## config.mk

```make
export PLATFORM = ihp-sg13g2
export DESIGN_NAME = controle_catracas_multi
export DESIGN_NICKNAME = d
export VERILOG_FILES = /design/src/rtl/catraca_pkg.sv /design/src/rtl/catraca_lane.sv /design/src/rtl/controle_catracas_multi.sv
export SDC_FILE = /design/constraint.sdc
export NUM_CORES = 1
export LEC_CHECK = 0
export BUFFER_PORTS_ARGS = -buffer_cell sg13g2_buf_4
export CORE_MARGIN = 18
export CORE_UTILIZATION = 61
export CTS_CLUSTER_SIZE = 4
export DETAILED_ROUTE_END_ITERATION = 10
export PLACE_DENSITY_LB_ADDON = 0.05
export SYNTH_ARGS = -nofsm -noshare
export SYNTH_HDL_FRONTEND = slang
export SYNTH_SLANG_ARGS = --single-unit
```

## constraint.sdc

```tcl
create_clock -name clock -period 2.26 [get_ports clock]
set_input_delay 0.452 -clock clock [delete_from_list [all_inputs] [get_ports clock]]
set_output_delay 0.452 -clock clock [all_outputs]
set_load 0.03 [all_outputs]
```

## src/rtl/catraca_pkg.sv

```systemverilog
// Shared types and 7-segment helpers for the multi-lane gate controller.
// DISPLAY_DECIMAL_EN adds the binary-to-BCD helper used by the decimal display build.
package catraca_pkg;

    typedef enum logic [2:0] {
        LIVRE    = 3'd0,
        ENTRADA  = 3'd1,
        SAIDA    = 3'd2,
        ALARME   = 3'd3,
        BLOQUEIO = 3'd4
    } lane_state_t;

    // Active-low segments, bit order gfedcba
    localparam logic [6:0] SEG_0    = 7'b1000000;
    localparam logic [6:0] SEG_1    = 7'b1111001;
    localparam logic [6:0] SEG_2    = 7'b0100100;
    localparam logic [6:0] SEG_3    = 7'b0110000;
    localparam logic [6:0] SEG_4    = 7'b0011001;
    localparam logic [6:0] SEG_5    = 7'b0010010;
    localparam logic [6:0] SEG_6    = 7'b0000010;
    localparam logic [6:0] SEG_7    = 7'b1111000;
    localparam logic [6:0] SEG_8    = 7'b0000000;
    localparam logic [6:0] SEG_9    = 7'b0010000;
    localparam logic [6:0] SEG_A    = 7'b0001000;
    localparam logic [6:0] SEG_B    = 7'b0000011;
    localparam logic [6:0] SEG_C    = 7'b1000110;
    localparam logic [6:0] SEG_D    = 7'b0100001;
    localparam logic [6:0] SEG_E    = 7'b0000110;
    localparam logic [6:0] SEG_F    = 7'b0001110;
    localparam logic [6:0] SEG_DASH = 7'b0111111;

    function automatic logic [6:0] hex_to_seg(input logic [3:0] nib);
        case (nib)
            4'h0: return SEG_0;
            4'h1: return SEG_1;
            4'h2: return SEG_2;
            4'h3: return SEG_3;
            4'h4: return SEG_4;
            4'h5: return SEG_5;
            4'h6: return SEG_6;
            4'h7: return SEG_7;
            4'h8: return SEG_8;
            4'h9: return SEG_9;
            4'hA: return SEG_A;
            4'hB: return SEG_B;
            4'hC: return SEG_C;
            4'hD: return SEG_D;
            4'hE: return SEG_E;
            default: return SEG_F;
        endcase
    endfunction

`ifdef DISPLAY_DECIMAL_EN
    // Valid for v <= 99: returns {tens, units}
    function automatic logic [7:0] bin_to_bcd2(input logic [7:0] v);
        logic [3:0] tens;
        logic [3:0] units;
        tens  = 4'(v / 8'd10);
        units = 4'(v % 8'd10);
        return {tens, units};
    endfunction
`endif

endpackage

```

## src/rtl/catraca_lane.sv

```systemverilog
// One gate lane: state machine, dwell timer and giro rising-edge detector.
// Entry needs an external grant; commits are single-cycle pulses to the top.
module catraca_lane
    import catraca_pkg::*;
#(
    parameter int TIMEOUT     = 1000,
    parameter int LOCK_CYCLES = 50
) (
    input  logic clock,
    input  logic reset_n,
    input  logic giro,
    input  logic entrada,
    input  logic saida,
    input  logic metais,
    input  logic grant,
    output logic req_entrada,
    output logic in_entrada,
    output logic commit_in,
    output logic commit_out,
    output logic led_verde,
    output logic led_vermelho,
    output logic in_alarm
);

    localparam int TMAX = (TIMEOUT > LOCK_CYCLES) ? TIMEOUT : LOCK_CYCLES;
    localparam int TW   = (TMAX > 1) ? $clog2(TMAX) : 1;

    logic [2:0]    state_reg, state_next;
    logic [TW-1:0] timer_reg, timer_next;
    logic          giro_prev_reg;
    logic          giro_edge;
    logic          timed_state;

    assign giro_edge   = giro & ~giro_prev_reg;
    assign req_entrada = (state_reg == LIVRE) && entrada && !saida && !metais;
    assign in_entrada  = (state_reg == ENTRADA);
    assign in_alarm    = (state_reg == ALARME);
    assign timed_state = (state_reg == ENTRADA) || (state_reg == SAIDA) || (state_reg == BLOQUEIO);

    always_comb begin
        state_next = state_reg;
        commit_in  = 1'b0;
        commit_out = 1'b0;
        case (state_reg)
            LIVRE: begin
                if (metais)                 state_next = ALARME;
                else if (saida)             state_next = SAIDA;
                else if (entrada && grant)  state_next = ENTRADA;
            end
            ENTRADA: begin
                if (metais) begin
                    state_next = ALARME;
                end else if (giro_edge) begin
                    commit_in  = 1'b1;
                    state_next = LIVRE;
                end else if (timer_reg == TW'(TIMEOUT - 1)) begin
                    state_next = LIVRE;
                end
            end
            SAIDA: begin
                if (metais) begin
                    state_next = ALARME;
                end else if (giro_edge) begin
                    commit_out = 1'b1;
                    state_next = LIVRE;
                end else if (timer_reg == TW'(TIMEOUT - 1)) begin
                    state_next = LIVRE;
                end
            end
            ALARME: begin
                if (!metais) state_next = BLOQUEIO;
            end
            BLOQUEIO: begin
                if (metais)                                     state_next = ALARME;
                else if (timer_reg == TW'(LOCK_CYCLES - 1))     state_next = LIVRE;
            end
            default: state_next = LIVRE;
        endcase
    end

    // Timer only runs while dwelling in a timed state; any transition restarts it
    always_comb begin
        timer_next = '0;
        if (timed_state && (state_next == state_reg))
            timer_next = timer_reg + 1'b1;
    end

    always_comb begin
        led_verde    = 1'b0;
        led_vermelho = 1'b0;
        case (state_reg)
            LIVRE:    led_vermelho = req_entrada && !grant;
            ENTRADA:  led_verde    = 1'b1;
            SAIDA:    begin led_verde = 1'b1; led_vermelho = 1'b1; end
            ALARME:   led_vermelho = 1'b1;
            BLOQUEIO: led_vermelho = 1'b1;
            default:  led_vermelho = 1'b0;
        endcase
    end

    always_ff @(posedge clock) begin
        if (!reset_n) begin
            state_reg     <= LIVRE;
            timer_reg     <= '0;
            giro_prev_reg <= 1'b0;
        end else begin
            state_reg     <= state_next;
            timer_reg     <= timer_next;
            giro_prev_reg <= giro;
        end
    end

endmodule

```

## src/rtl/controle_catracas_multi.sv

```systemverilog
// Multi-lane gate controller: entry arbitration against capacity, shared occupancy and display.
// DISPLAY_DECIMAL_EN selects a decimal display (units/tens); otherwise two hex nibbles.
module controle_catracas_multi
    import catraca_pkg::*;
#(
    parameter int LANES       = 2,
    parameter int CNT_W       = 8,
    parameter int CAPACITY    = 99,
    parameter int TIMEOUT     = 1000,
    parameter int LOCK_CYCLES = 50
) (
    input  logic             clock,
    input  logic             reset_n,
    input  logic [LANES-1:0] giro,
    input  logic [LANES-1:0] entrada,
    input  logic [LANES-1:0] saida,
    input  logic [LANES-1:0] metais,
    output logic [LANES-1:0] ledVerde,
    output logic [LANES-1:0] ledVermelho,
    output logic [CNT_W-1:0] ocupacao,
    output logic             lotado,
    output logic             alarme,
    output logic [6:0]       display0,
    output logic [6:0]       display1
);

    logic [LANES-1:0] req_entrada, in_entrada, grant, commit_in, commit_out, in_alarm;
    logic [CNT_W-1:0] ocupacao_reg, ocupacao_next;
    logic [6:0]       display0_reg, display0_next, display1_reg, display1_next;
    logic [7:0]       occ_byte;

    genvar gi;
    generate
        for (gi = 0; gi < LANES; gi++) begin : g_lane
            catraca_lane #(
                .TIMEOUT     (TIMEOUT),
                .LOCK_CYCLES (LOCK_CYCLES)
            ) u_lane (
                .clock        (clock),
                .reset_n      (reset_n),
                .giro         (giro[gi]),
                .entrada      (entrada[gi]),
                .saida        (saida[gi]),
                .metais       (metais[gi]),
                .grant        (grant[gi]),
                .req_entrada  (req_entrada[gi]),
                .in_entrada   (in_entrada[gi]),
                .commit_in    (commit_in[gi]),
                .commit_out   (commit_out[gi]),
                .led_verde    (ledVerde[gi]),
                .led_vermelho (ledVermelho[gi]),
                .in_alarm     (in_alarm[gi])
            );
        end

        if (CNT_W >= 8) begin : g_byte_trunc
            assign occ_byte = ocupacao_reg[7:0];
        end else begin : g_byte_ext
            assign occ_byte = {{(8 - CNT_W){1'b0}}, ocupacao_reg};
        end
    endgenerate

    // Free slots = capacity minus people inside minus lanes already holding a reservation
    always_comb begin : p_grant
        int room;
        room  = CAPACITY - int'(ocupacao_reg);
        grant = '0;
        for (int i = 0; i < LANES; i++)
            if (in_entrada[i]) room = room - 1;
        for (int i = 0; i < LANES; i++) begin
            if (req_entrada[i] && (room > 0)) begin
                grant[i] = 1'b1;
                room     = room - 1;
            end
        end
    end

    always_comb begin : p_count
        int total;
        total = int'(ocupacao_reg);
        for (int i = 0; i < LANES; i++) begin
            if (commit_in[i])  total = total + 1;
            if (commit_out[i]) total = total - 1;
        end
        if (total < 0)              ocupacao_next = '0;
        else if (total > CAPACITY)  ocupacao_next = CNT_W'(CAPACITY);
        else                        ocupacao_next = CNT_W'(total);
    end

`ifdef DISPLAY_DECIMAL_EN
    if (CAPACITY > 99) begin : g_cap_err
        $error("controle_catracas_multi: decimal display needs CAPACITY <= 99");
    end

    always_comb begin : p_display
        logic [7:0] bcd;
        bcd           = bin_to_bcd2(occ_byte);
        display0_next = hex_to_seg(bcd[3:0]);
        display1_next = hex_to_seg(bcd[7:4]);
        if (int'(ocupacao_reg) > 99) begin
            display0_next = SEG_DASH;
            display1_next = SEG_DASH;
        end
    end
`else
    always_comb begin : p_display
        display0_next = hex_to_seg(occ_byte[3:0]);
        display1_next = hex_to_seg(occ_byte[7:4]);
    end
`endif

    always_ff @(posedge clock) begin
        if (!reset_n) begin
            ocupacao_reg <= '0;
            display0_reg <= SEG_0;
            display1_reg <= SEG_0;
        end else begin
            ocupacao_reg <= ocupacao_next;
            display0_reg <= display0_next;
            display1_reg <= display1_next;
        end
    end

    assign ocupacao = ocupacao_reg;
    assign lotado   = (ocupacao_reg == CNT_W'(CAPACITY));
    assign alarme   = |in_alarm;
    assign display0 = display0_reg;
    assign display1 = display1_reg;

endmodule

```

### Word level (Yosys, flattened, before mapping)

Memory sizes are Yosys's and may differ from the RTL's. A register that Yosys moved wholly into a read port is not among the register bits.
Cells that the tools add are included.

* bits in read-only memories: 224
* word-level logic and storage cells: 123
* memories kept: 2
* register bits after elaboration: 36
* output and inout port bits: 28

* bitwise logic cells: 5
* order comparisons: 4
* mux-type cells: 42
* reductions and logical operators: 37
* equal/unequal tests: 15
* add/sub/neg operators: 10

Memories
* (name not given): words 16, width 7, read ports 1, clocked after Yosys merged registers in 1, write ports 0, line catraca_pkg.sv:33 `case (nib)`
* (name not given): words 16, width 7, read ports 1, clocked after Yosys merged registers in 1, write ports 0, line catraca_pkg.sv:33

Operator list (number)
* 32-bit 2-to-1 mux: 6
* 32-bit by 2-bit subtractor with 32-bit output, second input constant: 4
* 32-bit by 1-bit greater-than comparator with 1-bit output, second input constant: 2
* 3-bit 2-to-1 mux: 18
* 32-bit by 2-bit adder with 32-bit output, second input constant: 1
* 32-bit by 8-bit greater-than comparator with 1-bit output, second input constant: 1
* 32-bit by 1-bit less-than comparator with 1-bit output, second input constant: 1
* 3-bit case mux with 4 select lines: 2
* 10-bit by 1-bit adder with 10-bit output, second input constant: 2
* 10-bit == test, second input constant: 2
* 10-bit by 6-bit == test with 1-bit output, second input constant: 2
* 1-bit logical AND: 14
* 3-bit by 2-bit == test with 1-bit output, second input constant: 4
* 1-bit 2-to-1 mux: 12
* 9-bit by 2-bit subtractor with 10-bit output, second input constant: 1
* 8-bit by 1-bit adder with 9-bit output, second input constant: 1
* 9-bit 2-to-1 mux: 1
* 3-bit OR reduction: 3
* 7-bit by 8-bit subtractor with 9-bit output, first input constant: 1
* 8-bit by 7-bit == test with 1-bit output, second input constant: 1
* 1-bit zero test: 8
* 2-bit OR reduction: 4
* 7-bit 2-to-1 mux: 1
* 3-bit by 1-bit == test with 1-bit output, second input constant: 2
* other kinds (8): 19

### Longest topological paths before layout

Gate-level depths: netlist of the first run.

* depth in word-level cells: 19
* depth in mapped cells: 14
* gate-level depth less buffers: 10

### Cells and area by module

A second synthesis of the first run with hierarchy kept.

* cell total of the unflattened synthesis: 454
* area total of the unflattened synthesis: 6431.6 µm²

By module, submodules not included
* controle_catracas_multi: cells an instance 268, instances 1, area an instance 3495.9 µm², sequential area each 1077.8 µm²
* catraca_lane: cells an instance 93, instances 2, area an instance 1467.8 µm², sequential area each 685.8 µm²

### Worst setup path before layout of the first run

Ideal clock, no wire load.

* path type: reg2out
* from: register ocupacao_reg[3] (netlist: ocupacao[3])
* to: output ledVermelho[1]
* arrival: 1641 ps
* cell stages (with the launch flop): 12
* setup slack: 167 ps
* data required time: 1808 ps
* path through: dfrbpq_1 buf_1 nor2_1 nand2_1 or2_1 o21ai_1 nand4_1 mux2_1 a221oi_1 or3_1 a21oi_1 buf_1

* word-level cells in the longest chain between the ends: 14

Ends and longest elaborated chain
* start, declared: line controle_catracas_multi.sv:28 `logic [CNT_W-1:0] ocupacao_reg, ocupacao_next;`
* start signal, assigned: line controle_catracas_multi.sv:118 `ocupacao_reg <= ocupacao_next;`
* 7-bit by 8-bit subtractor with 9-bit output (*): line controle_catracas_multi.sv:66 `room = CAPACITY - int'(ocupacao_reg);`
* 9-bit by 2-bit subtractor with 10-bit output: line controle_catracas_multi.sv:69 `if (in_entrada[i]) room = room - 1;`
* 32-bit 2-to-1 mux (*): line controle_catracas_multi.sv:69
* 32-bit by 2-bit subtractor with 32-bit output: line controle_catracas_multi.sv:69
* 32-bit 2-to-1 mux (*): line controle_catracas_multi.sv:69
* 32-bit by 1-bit greater-than comparator with 1-bit output: line controle_catracas_multi.sv:71 `if (req_entrada[i] && (room > 0)) begin`
* 1-bit logical AND: line controle_catracas_multi.sv:71
* 32-bit 2-to-1 mux (*): line controle_catracas_multi.sv:71
* 32-bit by 1-bit greater-than comparator with 1-bit output (*): line controle_catracas_multi.sv:71
* 1-bit logical AND (*): line controle_catracas_multi.sv:71
* 1-bit 2-to-1 mux (*): line controle_catracas_multi.sv:71
* 1-bit zero test (*): line catraca_lane.sv:92 `LIVRE: led_vermelho = req_entrada && !grant;`
* 1-bit logical AND (*): line catraca_lane.sv:92
* 1-bit case mux with 2 select lines (*): line catraca_lane.sv:91 `case (state_reg)`
* end, declared: line controle_catracas_multi.sv:19 `output logic [LANES-1:0] ledVermelho,`

Every way passes the cells marked *; elsewhere a longest branch is shown, timed or not.

### Final worst setup path of the first run

* from: register g_lane[0].u_lane.state_reg[1]
* to: output ledVermelho[1]

* word-level cells in the longest chain between the ends: 13

Ends and longest elaborated chain
* start, declared: line catraca_lane.sv:28 `logic [2:0] state_reg, state_next;`
* start signal, assigned: line catraca_lane.sv:107 `state_reg <= state_next;`
* 3-bit by 1-bit == test with 1-bit output: line catraca_lane.sv:36 `assign in_entrada = (state_reg == ENTRADA);`
* 32-bit 2-to-1 mux: line controle_catracas_multi.sv:69
* 32-bit by 2-bit subtractor with 32-bit output: line controle_catracas_multi.sv:69
* 32-bit 2-to-1 mux: line controle_catracas_multi.sv:69
* 32-bit by 1-bit greater-than comparator with 1-bit output: line controle_catracas_multi.sv:71
* 1-bit logical AND: line controle_catracas_multi.sv:71
* 32-bit 2-to-1 mux (*): line controle_catracas_multi.sv:71
* 32-bit by 1-bit greater-than comparator with 1-bit output (*): line controle_catracas_multi.sv:71
* 1-bit logical AND (*): line controle_catracas_multi.sv:71
* 1-bit 2-to-1 mux (*): line controle_catracas_multi.sv:71
* 1-bit zero test (*): line catraca_lane.sv:92
* 1-bit logical AND (*): line catraca_lane.sv:92
* 1-bit case mux with 2 select lines (*): line catraca_lane.sv:91

Marks and branches as above.

==> summary.md, run 1 <==
| Metric | Value |
|---|---|
| Antenna diodes | 0 |
| Register Area | ~2500 sq um |
| Slew Limit Fails | 0 |
| Power share of the combinational group | 21.4% |
| RePlAce Congestion | around 0.48 |
| Worst vdd ir | ~3.1 mV |
| Inst Count DP | about 630 |
| Max Cap Viol | 0 |
| Vias | 3,978 |
| Vias in the first global route | just under 4,000 |
| Largest net degree at the start of global routing | 9 |
| DRT iter0 DRCs | 280 |
| Finish-stage setup viols | 0 |
| H-tree levels | 3 |
| Worst-path fanout max | 4 |
| Vias per cell | 6.05 |
| Sw frac | about a quarter |
| LEAKAGE | approximately 230 nW |
| P per Cell Area | about 250 nW/um^2 |
| Worst reg2reg startpoint | g_lane[0].u_lane.state_reg[1]$_SDFF_PN0_ |
| Endpoints failing hold | 0 |
| DRT Wirelength | 14.4 mm |
| First-pass GRT wire length | 23.1 mm |
| DRC Markers | 0 |
| Mapped Area | 7100 sq um |
| FF-to-FF End | ocupacao[3]$_SDFF_PP0_ |
| Num CTS Buffers | 9 |
| Clock sinks | 50 |
| Post-DRT Antenna Nets | 0 |
| Synth cell types | 36 |
| Tot GR Track Use | just under 10% |
| Biggest area consumer among synthesized cells | dfrbpq_1 |
| Rel. slew slack | 87.0% |
| Clock power share | around 18% |
| Die area | 20,700 sq um |
| Critical Path AT | between 1.5 and 2 ns |
| WP depth | 12 |
| Worst path max stage delay | 0.21 ns |
| Synth-to-Final Area Change | 18.0% |
| # IOs | 38 |
| CTS max path bufs | 2 |
| Area taken by multi-input logic gates | approximately 4200 sq um |
| Ranking of synthesized cells by area | dfrbpq_1 (34%), nor2_1 (5.7%), xnor2_1 (5.5%) |
| Psw | around 0.49 mW |
| R2R setup slack | ~0.17 ns |
| Crit Path Class | register to output port |
| Fin nets | roughly 660 |
| Drt pass-1 iters | 5 |
| DIE HEIGHT | about 140 microns |
| Syn Inst Count | 531 |
| Row count | 28 |
| Worst skew pair latency | roughly 0.24 ns |
| Worst path bufs/invs | 2 |
| Max-fanout violation count | 0 |
| CP Capture Type | output port |
| Critical Path Sink | ledVermelho[1] |
| Worst Skew | approximately 0.011 ns |
| Fin util | between 70% and 80% |
| Yosys top cell area share | roughly a third |
| FF+latch count, synth | 50 |
| Clock Tree Root | buf_4 |
| Fill cells | around 560 |
| Congestion Overflow GR | 0 |
| Max reg flops | 20 |
| Synth warn | 1 |
| # Taps | 0 |
| Final Cycle Share | 99.4% |
| Mapped Avg Cell Area | about 13 sq um |
| Sequential share of the synthesized area | approximately a third |
| Non-filler cells, final | around 660 |
| Slowest cell on crit path | dfrbpq_2 |
| FMAX | ~0.44 GHz |
| Internal power | approximately 1.6 mW |
| CTS clk-pin slew, worst paths | ~0.06 ns |
| Min-Delay Path Class | register to register |
| Initial antenna violation count | 0 |
| Register share of total power | between 60% and 70% |
| Hold_ws | ~0.34 ns |
| CTS tree | built |
| Critical path, cell by cell | nor2_2, nand4_1, buf_2, o21ai_1, a21o_1, a21oi_2, a221oi_1, mux2_1, a221oi_1, or3_1, a21oi_2, buf_8 |
| CP Launch Type | register |
| DR WL/cell | roughly 22 microns |
| Overall Power | slightly above 2 mW |
| Die W | approximately 140 microns |
| Detailed Place HPWL | between 10 and 15 mm |
| Crit path time final | about 2.2 ns |
| Reg2reg path depth | 13 |
| Layout cell share with drive strength beyond 1 | 12.5% |
| Port Buffers | 37 |
| CP required | about 1.8 ns |
| Origin of the worst setup path | g_lane[0].u_lane.state_reg[1]$_SDFF_PN0_ |
| Worst slew pin tran | between 0.3 and 0.4 ns |
| Delay-heaviest family, CP | compound AO/OA/AOI/OAI gates |
| Unrepaired setup endpoints after global routing | yes |
| Starting Density | 62.4% |
| Core ar. | approximately 11,000 sq um |
| Status | finished clean |
[cell usage in the layout (no fill, tap or decap), drive strengths merged, types with 12 or more instances in the layout]
| cell | synthesis | final |
|---|---|---|
| buf | 44 | 116 |
| nand2b | 13 | 13 |
| inv | 23 | 29 |
| nor2 | 58 | 58 |
| o21ai | 41 | 41 |
| nor3 | 17 | 17 |
| and2 | 31 | 31 |
| a21o | 13 | 13 |
| nor2b | 16 | 16 |
| dfrbpq | 50 | 50 |
| a22oi | 13 | 13 |
| nand4 | 12 | 12 |
| tiehi | 1 | 50 |
| nand3 | 21 | 21 |
| nand2 | 44 | 44 |
| xnor2 | 27 | 27 |
| a21oi | 40 | 40 |
[layer usage]
layer   wire, microns  up-vias  GRT usage, %
Metal1              -     2051             -
Metal2           7440     1743          24.9
Metal3           6120      182          14.9
Metal4            874        2         0.499
Metal5              3        -             0
[synthesized netlist by cell type]
| cell | instances |
|---|---|
| a21o_1 | 13 |
| a21oi_1 | 40 |
| a221oi_1 | 9 |
| a22oi_1 | 13 |
| and2_1 | 31 |
| and3_1 | 6 |
| and4_1 | 2 |
| buf_1 | 34 |
| buf_2 | 7 |
| buf_8 | 3 |
| dfrbpq_1 | 50 |
| inv_1 | 23 |
| mux2_1 | 8 |
| nand2_1 | 42 |
| nand2_2 | 2 |
| nand2b_1 | 12 |
| nand2b_2 | 1 |
| nand3_1 | 21 |
| nand3b_1 | 5 |
| nand4_1 | 12 |
| nor2_1 | 56 |
| nor2_2 | 2 |
| nor2b_1 | 15 |
| nor2b_2 | 1 |
| nor3_1 | 17 |
| nor4_1 | 7 |
| nor4_2 | 3 |
| o21ai_1 | 41 |
| or2_1 | 7 |
| or3_1 | 6 |
| or3_2 | 1 |
| or4_1 | 1 |
| tiehi | 1 |
| tielo | 1 |
| xnor2_1 | 27 |
| xor2_1 | 11 |
[metrics by stage]
step | setup TNS, ns | cell area [sq um] | setup slack [ns]
after floorplan | 0 | 7460 | 0.167
after detailed placement | 0 | 8060 | 0.00622
after CTS | 0 | 8270 | 0.00872
after global placement | 0 | 8060 | 0.0575
after global routing | -0.102 | 8380 | -0.102
final | 0 | 8380 | 0.0125
[power groups by stage]
stage | combinational (mW) | sequential (mW) | clock, mW
5_1_grt | 0.481 | 1.26 | 0.404
6_report | 0.441 | 1.26 | 0.361
3_3_place_gp | 0.406 | 1.27 | 0
2_1_floorplan | 0.273 | 1.29 | 0
4_1_cts | 0.419 | 1.26 | 0.372
3_5_place_dp | 0.413 | 1.27 | 0
[layout make-up]
type / instances / share of cell area (%)
Tie cell: 51 / 4.42
Clock inverter: 6 / 0.390
Clock buffer: 9 / 1.56
Multi-Input combinational cell: 412 / 49.6
Inverter: 23 / 1.49
Timing Repair Buffer: 107 / 13.2
Sequential cell: 50 / 29.3
[worst register-to-register path, delay by kind of cell, from the launching register on]
family,cells,stage delay [ns]
AND/OR/NAND/NOR,8,1.06
buffers and inverters,3,0.36
AO/OA/AOI/OAI,2,0.33
flip-flops,1,0.21
[worst min path at each step]
stage	start	slack (ns)	to	depth (start not counted)
2_1_floorplan	g_lane[0].u_lane.timer_reg[0]$_SDFF_PN0_	0.28	g_lane[0].u_lane.timer_reg[0]$_SDFF_PN0_	1
3_3_place_gp	g_lane[0].u_lane.timer_reg[0]$_SDFF_PN0_	0.31	g_lane[0].u_lane.timer_reg[0]$_SDFF_PN0_	1
3_5_place_dp	g_lane[0].u_lane.timer_reg[0]$_SDFF_PN0_	0.33	g_lane[0].u_lane.timer_reg[0]$_SDFF_PN0_	1
4_1_cts	g_lane[0].u_lane.timer_reg[0]$_SDFF_PN0_	0.35	g_lane[0].u_lane.timer_reg[0]$_SDFF_PN0_	1
5_1_grt	giro[1]	0.34	g_lane[1].u_lane.giro_prev_reg$_SDFF_PN0_	2
6_report	g_lane[0].u_lane.timer_reg[0]$_SDFF_PN0_	0.34	g_lane[0].u_lane.timer_reg[0]$_SDFF_PN0_	1
[timing repair]
item | CTS | global route
setup buffers | 4 | 6
hold buffers | 0 | 0
gates cloned | 0 | 0
pin swaps | 6 | 11
setup endpoints to repair | 1 | 6
gates resized for setup | 5 | 15
[kinds of logic (layout without fill, tap and decap cells)]
kind of cell    count (synthesis)  count (layout)  synth area share [%]
simple gates                  250             250                  31.9
buf+inv                        67             145                  7.13
mux                             8               8                  2.04
xor+xnor                       38              38                  7.77
flops                          50              50                  34.5
other cells                     2              51                 0.204
compound gates                116             116                  16.5
Note: power is estimated with default switching activity, not from simulation.
==> run 2: changes to the inputs <==
--- a/config.mk
+++ b/config.mk
@@ -7,10 +7,9 @@
 export LEC_CHECK = 0
 export BUFFER_PORTS_ARGS = -buffer_cell sg13g2_buf_4
 export CORE_MARGIN = 18
-export CORE_UTILIZATION = 61
+export CORE_UTILIZATION = 31
 export CTS_CLUSTER_SIZE = 4
 export DETAILED_ROUTE_END_ITERATION = 10
-export PLACE_DENSITY_LB_ADDON = 0.05
 export SYNTH_ARGS = -nofsm -noshare
 export SYNTH_HDL_FRONTEND = slang
 export SYNTH_SLANG_ARGS = --single-unit
==> summary.md, run 2 (synthesis gave the netlist of run 1 again) <==
| Metric | Value |
|---|---|
| Status | finished clean |
| Layout cell share with drive strength beyond 1 | 10.4% (-2.1 points) |
| Max Cap Viol | 0 (unchanged) |
| Congestion Overflow GR | 0 (unchanged) |
| Inst Count DP | 636 (+0.47%) |
| HP Start | g_lane[0].u_lane.timer_reg[0]$_SDFF_PN0_ |
| Worst path max stage delay | 0.18 ns (-0.03 ns) |
| DRC Markers | 0 (unchanged) |
| Register share of total power | 56.2% (-4.9 points) |
| Commonest non-fill, non-tap cell in the layout | buf_1 |
| Drt pass-1 iters | 4 (-1) |
| Crit path time final | 2.24 ns (-0.00497 ns) |
| Worst-case hold path end point | g_lane[0].u_lane.timer_reg[0]$_SDFF_PN0_ |
| Endpoints failing hold | 0 (unchanged) |
| Psw | 0.508 mW (+4.7%) |
| Crit Path Class | register to output port |
| Worst-path fanout max | 4 (unchanged) |
| # Taps | 0 (unchanged) |
| Worst vdd ir | 5.52 mV (+76%) |
| Pre-CTS setup slack | 0.00668 ns (+0.000459 ns) |
| Clock power share | 23.7% (+6.2 points) |
| Num CTS Buffers | 9 (unchanged) |
| Final instance area | 8610 sq um (+2.7%) |
| Hold_ws | 0.319 ns (-0.0235 ns) |
| Internal power | 1.73 mW (+9.7%) |
| Post-route setup slack | 0.0175 ns (+0.00497 ns) |
| Non-filler cells, final | 683 (+3.8%) |
| P per Cell Area | 260 nW/um^2 (+5.7%) |
| Row count | 39 (+39%) |
| Rel. slew slack | 87.2% (+0.22 points) |
| Antenna diodes | 0 (unchanged) |
| DR WL/cell | 21.9 microns (-0.22%) |
| CP Capture Type | output port |
| Tot GR Track Use | 5.68% (-4.1 points) |
| CP dominant cell by count | a221oi_1 |
| First-pass GRT wire length | 23.6 mm (+2.2%) |
| CTS clk-pin slew, worst paths | 0.03 ns (-0.03 ns) |
| Max-fanout violation count | 0 (unchanged) |
| Slew Limit Fails | 0 (unchanged) |
| Unrepaired setup endpoints after global routing | yes |
| CTS max path bufs | 2 (unchanged) |
| Worst Skew | 0.00254 ns (-0.00816 ns) |
| CP required | 1.81 ns (about the same) |
| WHS Path Cells | 1 (unchanged) |
| Vias in the first global route | 3,889 (+0.99%) |
| DRT Wirelength | 15.0 mm (+3.6%) |
| Finish-stage setup viols | 0 (unchanged) |
| Worst slew pin tran | 0.321 ns (-0.00549 ns) |
| Power share of the combinational group | 20.1% (-1.3 points) |
| R2R setup slack | 0.13 ns (-0.04 ns) |
| # IOs | 38 (unchanged) |
| Die W | 187 microns (+30%) |
| Vias per cell | 5.86 (-3.1%) |
| Overall Power | 2.24 mW (+8.6%) |
| Vias | 4,002 (+0.60%) |
| Sw frac | 22.7% (-0.84 points) |
| Post-DRT Antenna Nets | 0 (unchanged) |
| Max reg flops | 20 (unchanged) |
| Clock sinks | 50 (unchanged) |
| Die area | 35,100 sq um (+70%) |
| Initial antenna violation count | 0 (unchanged) |
| Starting Density | 32.0% (-30 points) |
| Most frequent cells in the layout | buf_1 (86), nor2_1 (55), dfrbpq_1 (50), tiehi (50), o21ai_1 (41) |
| LEAKAGE | 882 nW (+290%) |
| FF-to-FF End | g_lane[1].u_lane.state_reg[0]$_SDFF_PN0_ |
| Port Buffers | 37 (unchanged) |
| CP Launch Type | register |
| Reg2reg path depth | 19 (+6) |
| Fin nets | 689 (+3.8%) |
| RePlAce Congestion | 0.476 (-0.38%) |
| DIE HEIGHT | 187 microns (+30%) |
| Final Cycle Share | 99.2% (-0.22 points) |
| FMAX | 0.446 GHz (+0.22%) |
| Synth-to-Final Area Change | 21.2% |
| DRT iter0 DRCs | 228 (-19%) |
| Core ar. | 22,200 sq um (+95%) |
| Hold-fix buffers at CTS | 0 (unchanged) |
| Clock Tree Root | buf_8 |
| Slowest cell on crit path | dfrbpq_1 |
| Largest net degree at the start of global routing | 9 (unchanged) |
| CTS tree | built |
| Worst reg2reg startpoint | ocupacao[0]$_SDFF_PP0_ |
| DP Area | 8080 sq um (+0.23%) |
| Worst skew pair latency | 0.18 ns (-0.06 ns) |
| Min-Delay Path Class | register to register |
| Critical path, cell by cell | nor2b_2, nand4_1, buf_2, o21ai_1, a21o_1, a21oi_1, a221oi_1, mux2_1, a221oi_1, buf_1, or3_1, a21oi_2, buf_8 |
| H-tree levels | 3 (unchanged) |
| Critical Path AT | 1.79 ns (about the same) |
| Detailed Place HPWL | 11.8 mm (+3.2%) |
## run 2: repair_timing
| item | CTS | global route |
|---|---|---|
| gates cloned | 0 | 0 |
| endpoints found under the setup margin | 1 | 3 |
| setup buffers | 13 | 22 |
| resized for setup | 3 | 8 |
| pin swaps | 4 | 8 |
## run 2: routing by layer
layer / global-route usage [%] / up-vias / wire length (microns)
Metal3: 9.18 / 145 / 6720
Metal2: 13.9 / 1758 / 7610
Metal1: - / 2099 / -
Metal5: 0 / - / 0
Metal4: 0.226 / 0 / 623
## run 2: per-stage QoR
step	utilization, %	TNS, ns
after floorplan	-	0
after global placement	36.4	0
after detailed placement	36.4	0
after CTS	37.9	0
after global routing	38.7	-0.396
final	38.7	0
## run 2: cell type report
class | count | area (sq um)
clock buffers | 9 | 212
clock inverters | 6 | 32.7
fillers | 1462 | 13600
repair buffers | 132 | 1260
inverters | 23 | 125
flip-flops and latches | 50 | 2450
tie cells | 51 | 370
multi-input cells | 412 | 4160
## run 2: how the worst max path moves through the flow
stage	startpoint	end	slack [ns]	cells after the start
floorplan	ocupacao[3]$_SDFF_PP0_	ledVermelho[1]	0.17	11
global placement	giro[1]	ocupacao[2]$_SDFF_PP0_	0.04	11
detailed placement	giro[1]	ocupacao[3]$_SDFF_PP0_	0.007	11
CTS	g_lane[1].u_lane.state_reg[0]$_SDFF_PN0_	ledVermelho[1]	0.005	11
global route	g_lane[1].u_lane.state_reg[0]$_SDFF_PN0_	alarme	-0.20	20
finish	g_lane[1].u_lane.state_reg[0]$_SDFF_PN0_	ledVermelho[1]	0.02	13
## run 2: critical path: cells and delay by family, from the launching register on
kind / cells / cell delay, ns
AND/OR/NAND/NOR: 3 / 0.45
buffers and inverters: 3 / 0.32
flip-flops: 1 / 0.18
multiplexers: 1 / 0.13
AO/OA/AOI/OAI: 6 / 0.53
## run 2: power by group through the flow
stage	Clock [mW]	Combinational (mW)	Sequential, mW
floorplan	0	0.273	1.29
global placement	0	0.414	1.27
detailed placement	0	0.421	1.27
CTS	0.550	0.431	1.26
global route	0.580	0.498	1.26
finish	0.530	0.450	1.26
